===== src/rtl/spi_master_sequencer_if.sv =====
`default_nettype none
// ============================================================================
// Module   : spi_master_sequencer_if
// Brief    : Request/grant and SPI timing bundle between the sequencer and
//            its requesters. SPI_SEQ_ABORT_EN adds abort/aborted.
// Revision : 1.0 - initial release
// ============================================================================
interface spi_master_sequencer_if #(
    parameter int NREQ       = 2,
    parameter int FRAME_BITS = 64
);
    logic [NREQ-1:0]                   req;
    logic [NREQ-1:0]                   gnt;
    logic                              busy;
    logic                              done;
    logic [$clog2(FRAME_BITS+1)-1:0]   bit_idx;
    logic                              sample_stb;
    logic                              shift_stb;
    logic                              cs;
    logic                              sclk;
`ifdef SPI_SEQ_ABORT_EN
    logic                              abort;
    logic                              aborted;

    modport master (
        input  req, abort,
        output gnt, busy, done, bit_idx, sample_stb, shift_stb, cs, sclk, aborted
    );
    modport slave (
        output req, abort,
        input  gnt, busy, done, bit_idx, sample_stb, shift_stb, cs, sclk, aborted
    );
`else
    modport master (
        input  req,
        output gnt, busy, done, bit_idx, sample_stb, shift_stb, cs, sclk
    );
    modport slave (
        output req,
        input  gnt, busy, done, bit_idx, sample_stb, shift_stb, cs, sclk
    );
`endif
endinterface
`default_nettype wire


===== src/rtl/spi_master_sequencer.sv =====
`default_nettype none
// ============================================================================
// Module   : spi_master_sequencer
// Brief    : Round-robin SPI bus sequencer (CPOL=0/CPHA=0), timing strobes
//            only. Optional SPI_SEQ_ABORT_EN enables frame abort.
// Revision : 1.0 - initial release
// ============================================================================
module spi_master_sequencer #(
    parameter int NREQ            = 2,
    parameter int FRAME_BITS      = 64,
    parameter int SCLK_HALFPERIOD = 1,
    parameter int CS_GAP          = 2
) (
    input  wire logic                   clk,
    input  wire logic                   rst,
    spi_master_sequencer_if.master      bus
);
    localparam int c_PTR_W  = (NREQ > 1) ? $clog2(NREQ) : 1;
    localparam int c_HCNT_W = (SCLK_HALFPERIOD > 1) ? $clog2(SCLK_HALFPERIOD) : 1;
    localparam int c_GCNT_W = (CS_GAP > 1) ? $clog2(CS_GAP) : 1;
    localparam int c_BIT_W  = $clog2(FRAME_BITS + 1);

    localparam logic [2:0] c_IDLE  = 3'd0;
    localparam logic [2:0] c_SETUP = 3'd1;
    localparam logic [2:0] c_HIGH  = 3'd2;
    localparam logic [2:0] c_LOW   = 3'd3;
    localparam logic [2:0] c_GAP   = 3'd4;

    logic [2:0]          r_state, w_state_n;
    logic [c_HCNT_W-1:0] r_hcnt, w_hcnt_n;
    logic [c_GCNT_W-1:0] r_gcnt, w_gcnt_n;
    logic [c_BIT_W-1:0]  r_bit_idx, w_bit_idx_n;
    logic [c_PTR_W-1:0]  r_ptr, w_ptr_n, w_pick;
    logic [NREQ-1:0]     r_gnt, w_gnt_n, w_onehot;
    logic                r_cs, w_cs_n, r_sclk, w_sclk_n, r_busy, w_busy_n;
    logic                r_done, w_done_n, r_sample, w_sample_n, r_shift, w_shift_n;
    logic                w_half_end, w_last_bit;
`ifdef SPI_SEQ_ABORT_EN
    logic                r_aborted, w_aborted_n;
`endif

    // First requester at or above the pointer, wrapping modulo NREQ.
    function automatic logic [c_PTR_W-1:0] rr_pick(input logic [NREQ-1:0] r,
                                                   input logic [c_PTR_W-1:0] p);
        logic [c_PTR_W-1:0] sel;
        logic               found;
        int                 idx;
        sel   = '0;
        found = 1'b0;
        for (int k = 0; k < NREQ; k++) begin
            idx = (int'(p) + k) % NREQ;
            if (!found && r[c_PTR_W'(idx)]) begin
                found = 1'b1;
                sel   = c_PTR_W'(idx);
            end
        end
        return sel;
    endfunction

    assign w_half_end = (r_hcnt == c_HCNT_W'(SCLK_HALFPERIOD - 1));
    assign w_last_bit = (r_bit_idx == c_BIT_W'(FRAME_BITS - 1));

    always_comb begin
        w_state_n   = r_state;
        w_hcnt_n    = r_hcnt;
        w_gcnt_n    = r_gcnt;
        w_bit_idx_n = r_bit_idx;
        w_ptr_n     = r_ptr;
        w_gnt_n     = r_gnt;
        w_cs_n      = r_cs;
        w_sclk_n    = r_sclk;
        w_busy_n    = r_busy;
        w_done_n    = 1'b0;
        w_sample_n  = 1'b0;
        w_shift_n   = 1'b0;
`ifdef SPI_SEQ_ABORT_EN
        w_aborted_n = 1'b0;
`endif
        w_pick             = rr_pick(bus.req, r_ptr);
        w_onehot           = '0;
        w_onehot[w_pick]   = 1'b1;

        case (r_state)
            c_IDLE: begin
                w_bit_idx_n = '0;
                if (|bus.req) begin
                    w_state_n = c_SETUP;
                    w_hcnt_n  = '0;
                    w_gnt_n   = w_onehot;
                    w_cs_n    = 1'b0;
                    w_busy_n  = 1'b1;
                    w_ptr_n   = c_PTR_W'((int'(w_pick) + 1) % NREQ);
                end
            end
            c_SETUP, c_LOW: begin
                if (!w_half_end) begin
                    w_hcnt_n = r_hcnt + 1'b1;
                end else if (r_state == c_LOW && w_last_bit) begin
                    w_state_n = c_GAP;
                    w_gcnt_n  = '0;
                    w_cs_n    = 1'b1;
                    w_gnt_n   = '0;
                    w_done_n  = 1'b1;
                end else begin
                    // SETUP and every non-final LOW both open a HIGH phase.
                    w_state_n  = c_HIGH;
                    w_hcnt_n   = '0;
                    w_sclk_n   = 1'b1;
                    w_sample_n = 1'b1;
                    if (r_state == c_LOW) begin
                        w_bit_idx_n = r_bit_idx + 1'b1;
                    end
                end
            end
            c_HIGH: begin
                if (!w_half_end) begin
                    w_hcnt_n = r_hcnt + 1'b1;
                end else begin
                    w_state_n = c_LOW;
                    w_hcnt_n  = '0;
                    w_sclk_n  = 1'b0;
                    w_shift_n = !w_last_bit;
                end
            end
            c_GAP: begin
                if (r_gcnt == c_GCNT_W'(CS_GAP - 1)) begin
                    w_state_n   = c_IDLE;
                    w_busy_n    = 1'b0;
                    w_bit_idx_n = '0;
                end else begin
                    w_gcnt_n = r_gcnt + 1'b1;
                end
            end
            default: begin
                w_state_n   = c_IDLE;
                w_cs_n      = 1'b1;
                w_sclk_n    = 1'b0;
                w_gnt_n     = '0;
                w_busy_n    = 1'b0;
                w_bit_idx_n = '0;
            end
        endcase

`ifdef SPI_SEQ_ABORT_EN
        if (bus.abort && (r_state == c_SETUP || r_state == c_HIGH || r_state == c_LOW)) begin
            w_state_n   = c_GAP;
            w_gcnt_n    = '0;
            w_hcnt_n    = '0;
            w_bit_idx_n = r_bit_idx;
            w_sclk_n    = 1'b0;
            w_cs_n      = 1'b1;
            w_gnt_n     = '0;
            w_sample_n  = 1'b0;
            w_shift_n   = 1'b0;
            w_done_n    = 1'b1;
            w_aborted_n = 1'b1;
        end
`endif
    end

    always_ff @(posedge clk) begin
        if (rst) begin
            r_state   <= c_IDLE;
            r_hcnt    <= '0;
            r_gcnt    <= '0;
            r_bit_idx <= '0;
            r_ptr     <= '0;
            r_gnt     <= '0;
            r_cs      <= 1'b1;
            r_sclk    <= 1'b0;
            r_busy    <= 1'b0;
            r_done    <= 1'b0;
            r_sample  <= 1'b0;
            r_shift   <= 1'b0;
`ifdef SPI_SEQ_ABORT_EN
            r_aborted <= 1'b0;
`endif
        end else begin
            r_state   <= w_state_n;
            r_hcnt    <= w_hcnt_n;
            r_gcnt    <= w_gcnt_n;
            r_bit_idx <= w_bit_idx_n;
            r_ptr     <= w_ptr_n;
            r_gnt     <= w_gnt_n;
            r_cs      <= w_cs_n;
            r_sclk    <= w_sclk_n;
            r_busy    <= w_busy_n;
            r_done    <= w_done_n;
            r_sample  <= w_sample_n;
            r_shift   <= w_shift_n;
`ifdef SPI_SEQ_ABORT_EN
            r_aborted <= w_aborted_n;
`endif
        end
    end

    assign bus.gnt        = r_gnt;
    assign bus.busy       = r_busy;
    assign bus.done       = r_done;
    assign bus.bit_idx    = r_bit_idx;
    assign bus.sample_stb = r_sample;
    assign bus.shift_stb  = r_shift;
    assign bus.cs         = r_cs;
    assign bus.sclk       = r_sclk;
`ifdef SPI_SEQ_ABORT_EN
    assign bus.aborted    = r_aborted;
`endif

endmodule
`default_nettype wire


===== src/flat_wrapper.sv =====
// flat-port wrapper written by rule: the top's interface ports become plain ports
module spi_master_sequencer_flat 
#(
    parameter int NREQ            = 2,
    parameter int FRAME_BITS      = 64,
    parameter int SCLK_HALFPERIOD = 1,
    parameter int CS_GAP          = 2
)
  (clk, rst, bus_req, bus_gnt, bus_busy, bus_done, bus_bit_idx, bus_sample_stb, bus_shift_stb, bus_cs, bus_sclk);
  spi_master_sequencer_if #(.NREQ(NREQ), .FRAME_BITS(FRAME_BITS)) bus_i ();
  input  wire logic clk;
  input  wire logic rst;
  input wire logic [$bits(bus_i.req)-1:0] bus_req;
  output wire logic [$bits(bus_i.gnt)-1:0] bus_gnt;
  output wire logic [$bits(bus_i.busy)-1:0] bus_busy;
  output wire logic [$bits(bus_i.done)-1:0] bus_done;
  output wire logic [$bits(bus_i.bit_idx)-1:0] bus_bit_idx;
  output wire logic [$bits(bus_i.sample_stb)-1:0] bus_sample_stb;
  output wire logic [$bits(bus_i.shift_stb)-1:0] bus_shift_stb;
  output wire logic [$bits(bus_i.cs)-1:0] bus_cs;
  output wire logic [$bits(bus_i.sclk)-1:0] bus_sclk;
  assign bus_i.req = bus_req;
  assign bus_gnt = bus_i.gnt;
  assign bus_busy = bus_i.busy;
  assign bus_done = bus_i.done;
  assign bus_bit_idx = bus_i.bit_idx;
  assign bus_sample_stb = bus_i.sample_stb;
  assign bus_shift_stb = bus_i.shift_stb;
  assign bus_cs = bus_i.cs;
  assign bus_sclk = bus_i.sclk;
  spi_master_sequencer #(.NREQ(NREQ), .FRAME_BITS(FRAME_BITS), .SCLK_HALFPERIOD(SCLK_HALFPERIOD), .CS_GAP(CS_GAP)) u_core (.clk(clk), .rst(rst), .bus(bus_i));
endmodule

===== config.mk =====
export PLATFORM = asap7
export DESIGN_NAME = spi_master_sequencer_flat
export DESIGN_NICKNAME = d
export VERILOG_FILES = /design/src/rtl/spi_master_sequencer_if.sv /design/src/rtl/spi_master_sequencer.sv /design/src/flat_wrapper.sv
export SDC_FILE = /design/constraint.sdc
export NUM_CORES = 1
export LEC_CHECK = 0
export ABC_AREA = 1
export BUFFER_PORTS_ARGS = -buffer_cell BUFx2_ASAP7_75t_R
export CAP_MARGIN = 0
export CORE_MARGIN = 1
export CORE_UTILIZATION = 57
export CORNER = TC
export DETAILED_ROUTE_END_ITERATION = 12
export PLACE_DENSITY = 0.81
export SETUP_SLACK_MARGIN = 20.0
export SLEW_MARGIN = 20
export SYNTH_ARGS = -nofsm -noshare
export SYNTH_HDL_FRONTEND = slang
export SYNTH_SLANG_ARGS = --single-unit

===== constraint.sdc =====
# times in ps, capacitances in fF
create_clock -name clk -period 270 [get_ports clk]
set_clock_uncertainty 15 [all_clocks]
set_input_delay 54 -clock clk [delete_from_list [all_inputs] [get_ports clk]]
set_output_delay 54 -clock clk [all_outputs]
set_load 2 [all_outputs]

==> impl_metrics.toml, run 1 <==
[run_status]
outcome = "complete, no violations"

[setup_path]
cp-end-kind = "register"
cp.arrival_ps = 264
cp-start-kind = "register"
reg2regPathDepth = 7
crit_chain = "NAND2x2 > NOR2x2 > NAND2x2 > NAND2x2 > NOR2x2 > NAND2x1 > AOI21x1"
critical_path.max_fanout = 7
cp.required_ps = 288
rr_startpoint = "u_core.r_state[1]"
slowest_delay_ps = 86
crit_family = "simple AND/OR/NAND/NOR gates"
critPathSlowestCell = "DFFHQNx2"
reg2reg_slack_ps = 24
cp.depth = 7
critPathKind = "register to register"
startpoint = "u_core.r_state[1]"
reg2reg_to = "u_core.bus.bit_idx[6]"
crit_path_frequent_cell = "NAND2x2"
critPathBufInv = 0
crit_path_end = "u_core.bus.bit_idx[6]"

[synth]
syn_area_um2 = 17.4
synthArstFlopShare_pct = 0
yosys.area.top_type = "DFFHQNx1"
synth.top_cell.area_share_pct = 33.4
synthXorXnorAreaFrac_pct = 1.84
mappedNetlistNets = 146
yosysMostFrequentCell = "NAND2x1"
ys_seq_area_share_pct = 33.4
synth.distinct_cells = 22
ys_top_cells_by_count = "26 x NAND2x1, 23 x INVx1, 20 x DFFHQNx1"
synthFlopType = "DFFHQNx1"
ys_top_cells_by_area = "DFFHQNx1 33%, NAND2x1 13%, AOI21x1 11%"
synth_simple_gate_area_share_pct = 37.5
synth_compound_area_share_pct = 18.0
ys.warnings.count = 1
synthAdderAreaFrac_pct = 0
synth_area_per_cell_um2 = 0.123
synth_comb_area_leader = "simple AND/OR/NAND/NOR gates"
ys_ff_latch = 20
syn_inst = 142

[clock_tree]
htree_num_levels = 1
cts_buffers = 3
clkLatencyLatePin_ps = 48
cts_hold_buffers = 0
cts.clk_slew.worst_paths_ps = 38
cts_tree = "built"
clockRootBuffer = "BUFx2"
cts_buffer_depth = 2
clock-sinks = 20

[sta]
worst_pin_slew_ps = 62.7
fmax_mhz = 4060
setup_viol = 0
min_period_over_period_pct = 91.2
slew_violations = 0
finalHoldViolCount = 0
finalCriticalPeriod_ps = 246
fin_setup_tns_ps = 0
rsz0062_at_grt = "yes"
slew_headroom_pct = 80.4

[route]
drtPass1Iterations = 2
route.vias.total = 1207
wl_um = 278
wire_per_inst_um = 1.26
wl_m2_um = 102
dr_wl_m4_um = 21
drtIter0Drc = 12
drc_errors = 0
antenna_left = 0
wl_m3_um = 143
vias_per_cell = 5.49

[power_and_ir_drop]
leakagePower_uw = 0.0202
powerDensity_nw_per_um2 = 8910
pwr-share-clk_pct = 21.6
p_int_uw = 129
p_sw_uw = 65.1
power.share.combinational_pct = 27.2
pwr-share-seq_pct = 51.2
netSwitchingFraction_pct = 33.6
max-vdd-ir-drop_mv = 4.48

[placed_design]
dp_hpwl_um = 218
place.gp.congestion = 0.474
port_buffers = 18
place_inst = 203

[die]
core_um2 = 29.5
dieArea_um2 = 56.7
die_w_um = 7.53
core.rowCount = 20
top_level_ports = 19
die_h_um = 7.53
start_util_pct = 59.2

[grt]
grt_pass1_wl_um = 458
grt_util_all_layers_pct = 6.15
grt_pass1_vias = 1136
grt_overflow_total = 0
grt_max_degree = 15

[cells_and_area]
nNetsFinal = 185
area_growth_syn_to_layout_pct = 24.7
insertedDiodeCount = 0
nFillCells = 149
ff_latch_area_um2 = 5.86
multi_input_area_um2 = 10.0
layout-drive-gt1-share_pct = 41.7
final_cell_count_no_fill = 220

[job]
maxCapViolCount = 0

[worst_hold_path]
hold_class = "primary input to register"
layer usage:
metal | global-route usage, % | up-vias | part of all wire, %
M3 | 13.2 | 49 | 51
M2 | 12.3 | 636 | 37
M1 | - | 505 | -
M4 | 1.94 | 17 | 7.6
M7 | 0 | - | 0
M5 | 2.42 | 0 | 4.0
M6 | 0 | 0 | 0
flip-flops by register name (all words and copies together) (netlist names):
| signal | cells |
|---|---|
| u_core.bus.shift_stb | 1 |
| u_core.r_ptr | 1 |
| u_core.bus.sample_stb | 1 |
| u_core.r_gcnt | 1 |
| u_core.bus.sclk | 1 |
| u_core.bus.busy | 1 |
| u_core.bus.done | 1 |
| u_core.bus.bit_idx | 7 |
| u_core.bus.cs | 1 |
| u_core.r_state | 3 |
| u_core.bus.gnt | 2 |
power by group through the flow:
stage          sequential, uW  combinational, uW  clock [uW]
2_1_floorplan             101               42.5           0
3_3_place_gp              103               45.8           0
3_5_place_dp              103               46.4           0
4_1_cts                  99.3               51.1        42.3
5_1_grt                  99.5               55.2        44.7
6_report                 99.2               52.8        41.8
repair_timing:
| item | CTS | global route |
|---|---|---|
| endpoints found under the setup margin | 10 | 13 |
| pin swaps | 3 | 13 |
| setup buffers | 7 | 6 |
| resized for setup | 3 | 5 |
| cloned | 0 | 0 |
| endpoints found under the hold margin | 0 | 0 |
through the flow:
step / worst slack (ps) / hold WS (ps) / util (%) / total power (uW) / instance area, um2
2_1_floorplan: 25.0 / 52.6 / - / 143 / 17.4
3_3_place_gp: 12.7 / 47.5 / 68.2 / 149 / 20.1
3_5_place_dp: 10.9 / 50.8 / 68.2 / 150 / 20.1
4_1_cts: 20.4 / 18.0 / 71.6 / 193 / 21.1
5_1_grt: 15.8 / 18.3 / 73.8 / 199 / 21.7
6_report: 23.7 / 18.2 / 73.8 / 194 / 21.7
worst register-to-register path, stage by stage, from the launching register on:
cell and delay, ps:
DFFHQNx2 86, NAND2x2 25, NOR2x2 18, NAND2x2 16, NAND2x2 15, NOR2x2 26
NAND2x1 17, AOI21x1 14
cell type report:
cell class	count	share of cell area (%)
Multi-Input combinational cell	92	46.2
Sequential cell	20	27.0
Timing Repair Buffer	38	14.4
Inverter	26	5.77
Tap cell	40	5.37
Clock buffer	3	1.01
Clock inverter	1	0.335
how the worst min path moves through the flow:
stage	to	start	slack, ps	cells past startpoint
after floorplan	u_core.r_ptr	u_core.r_ptr	53	2
after global placement	u_core.bus.busy	u_core.bus.busy	48	3
after detailed placement	u_core.bus.busy	u_core.bus.busy	51	3
after CTS	u_core.bus.gnt[0]	bus_req[0]	18	3
after global routing	u_core.bus.gnt[0]	bus_req[0]	18	3
final	u_core.bus.gnt[0]	bus_req[0]	18	3
cell families (layout without fill, tap and decap cells):
| kind of cell | Yosys count | in the layout |
|---|---|---|
| AOI/OAI and AO/OA | 28 | 28 |
| buffers and inverters | 30 | 68 |
| and+or+nand+nor | 62 | 62 |
| DFF | 20 | 20 |
| xor gates and xnor gates | 2 | 2 |
cells in the final DEF (no fill, tap or decap), drive strengths merged, types with 2 or more instances in the layout:
cell type and count:
AND3 3, NOR2 19, AND2 2, OA21 3, AOI21 17, BUF 41
INV 27, DFFHQN 20, NOR3 2, NAND2 33, AO21 3, OAI21 5
Note: power is estimated with default switching activity, not from simulation.
==> inputs of run 2 (changes only) <==
==> constraint.sdc (replaced) <==
# times in ps, capacitances in fF
create_clock -name clk -period 270 [get_ports clk]
set_clock_uncertainty 15 [all_clocks]
set_input_delay 27 -clock clk [delete_from_list [all_inputs] [get_ports clk]]
set_output_delay 27 -clock clk [all_outputs]
set_load 2 [all_outputs]
==> run 2 against run 1 <==
Net effect:
- global-route usage increased by 0.37 points
- sequential cell count unchanged
- first-iteration DRC count increased by 100%
- clock-buffer cell count increased by 1
- fmax decreased by 0.13%
==> impl_metrics.toml, run 2 (synthesized netlist as in run 1, its figures left out) <==
[run_status]
outcome = "complete, no violations"

[route]
dr_wl_m4_um = 19
wire_per_inst_um = 1.30
drc_errors = 0
wl_m2_um = 107
vias_per_cell = 5.38
drtIter0Drc = 24
wl_um = 289
wl_m3_um = 156
antenna_left = 0
drtPass1Iterations = 2
route.vias.total = 1194

[sta]
finalCriticalPeriod_ps = 247
fin_setup_tns_ps = 0
rsz0062_at_grt = "yes"
worst_slack_ps = 23.3
slew_violations = 0
slew_headroom_pct = 81.2
fmax_mhz = 4050
min_period_over_period_pct = 91.4
whs_ps = 6.72
setup_viol = 0
worst_pin_slew_ps = 60.2
finalHoldViolCount = 0

[cells_and_area]
nNetsFinal = 187
insertedDiodeCount = 0
layout_commonest_cell = "NAND2x1"
layout-drive-gt1-share_pct = 40.7
area_growth_syn_to_layout_pct = 25.8
final_cell_mix = "24 x NAND2x1, 23 x BUFx2, 22 x INVx1, 19 x BUFx3, 18 x DFFHQNx1"
largest_reg_flops = 7
fin_util_pct = 74.5

[setup_path]
slowest_delay_ps = 82
cp.arrival_ps = 265
reg2regPathDepth = 7
crit_chain = "NAND2x2 > NOR2x2 > NAND2x2 > NAND2x2 > NOR2x2 > NAND2x1 > AOI21x1"
crit_path_end = "u_core.bus.bit_idx[6]"
critPathBufInv = 0
cp-end-kind = "register"
startpoint = "u_core.r_state[1]"
cp.required_ps = 288
cp.depth = 7
crit_path_frequent_cell = "NAND2x2"
rr_startpoint = "u_core.r_state[1]"
critPathSlowestCell = "DFFHQNx2"
critical_path.max_fanout = 7
reg2reg_slack_ps = 23
critPathKind = "register to register"
crit_family = "simple AND/OR/NAND/NOR gates"
cp-start-kind = "register"
reg2reg_to = "u_core.bus.bit_idx[6]"

[grt]
grt_pass1_wl_um = 495
grt_max_degree = 15
grt_overflow_total = 0
grt_util_all_layers_pct = 6.52
grt_pass1_vias = 1185

[placed_design]
dp_hpwl_um = 226
place_ws_ps = 9.98
port_buffers = 18
place.gp.congestion = 0.474

[clock_tree]
cts_buffers = 3
cts_buffer_depth = 2
clkLatencyLatePin_ps = 47
clockRootBuffer = "BUFx2"
clock-sinks = 20
cts_tree = "built"
cts.clk_slew.worst_paths_ps = 36
htree_num_levels = 1

[die]
die_h_um = 7.53
core_um2 = 29.5
start_util_pct = 59.2
top_level_ports = 19
die_w_um = 7.53
core.rowCount = 20
dieArea_um2 = 56.7

[power_and_ir_drop]
max-vdd-ir-drop_mv = 5.49
power.share.combinational_pct = 27.0
p_int_uw = 134
leakagePower_uw = 0.0203
p_sw_uw = 64.5
pwr-share-seq_pct = 49.6
powerDensity_nw_per_um2 = 9070
netSwitchingFraction_pct = 32.5
pwr-share-clk_pct = 23.3

[worst_hold_path]
min_path_cells = 4
hold_class = "primary input to register"

[job]
maxCapViolCount = 0
-- run 2: cell count changes in the layout (fill, tap and decap cells not counted), sizes merged --
cell,change
BUF,+3
INV,-1
-- run 2: power by group through the flow --
stage	clock, uW	combinational, uW	sequential, uW
after detailed placement	0	46.4	103
final	46.4	53.8	98.7
after global placement	0	45.8	103
after CTS	46.3	50.8	98.9
after global routing	48.7	56.2	99.0
after floorplan	0	42.5	101
-- run 2: worst min path at each step --
stage	from	endpoint	slack (ps)
2_1_floorplan	bus_req[0]	u_core.bus.gnt[0]	28
6_report	bus_req[0]	u_core.bus.gnt[0]	7
3_5_place_dp	bus_req[0]	u_core.bus.gnt[0]	48
3_3_place_gp	u_core.bus.busy	u_core.bus.busy	48
5_1_grt	bus_req[0]	u_core.bus.gnt[0]	7
4_1_cts	bus_req[0]	u_core.bus.gnt[0]	6
-- run 2: per-stage QoR --
| stage | cell area [um2] | cells | power (uW) |
|---|---|---|---|
| after global placement | 20.1 | 203 | 149 |
| after floorplan | 17.4 | 142 | 143 |
| after detailed placement | 20.1 | 203 | 150 |
| after CTS | 21.2 | 215 | 196 |
| after global routing | 21.9 | 222 | 204 |
| final | 21.9 | 222 | 199 |
-- run 2: worst min-delay path, cell delays in order --
cell and delay [ps]:
BUFx2 13, BUFx2 18, AO21x1 19, AOI21x1 10
-- run 2: final cells by class --
cell class                 instances  area, um2
inverter                          26       1.20
multi-input combinational         92       10.1
clock buffer                       4      0.335
fill                             141       7.52
timing repair buffer              40       3.27
tap                               40       1.17
sequential                        20       5.86
-- run 2: layer usage --
metal / GRT usage (%) / vias up / part of all wire (%)
M7: 0 / - / 0
M6: 0 / 0 / 0
M5: 1.69 / 0 / 2.1
M4: 1.94 / 12 / 6.6
M3: 13.7 / 45 / 54
M2: 14.4 / 628 / 37
M1: - / 509 / -
-- run 2: repair_timing --
item | in CTS | in global routing
setup buffers | 6 | 7
pin swaps | 3 | 9
endpoints found under the hold margin | 4 | 0
hold buffers | 2 | 0
endpoints found under the setup margin | 10 | 10
resized for setup | 3 | 2
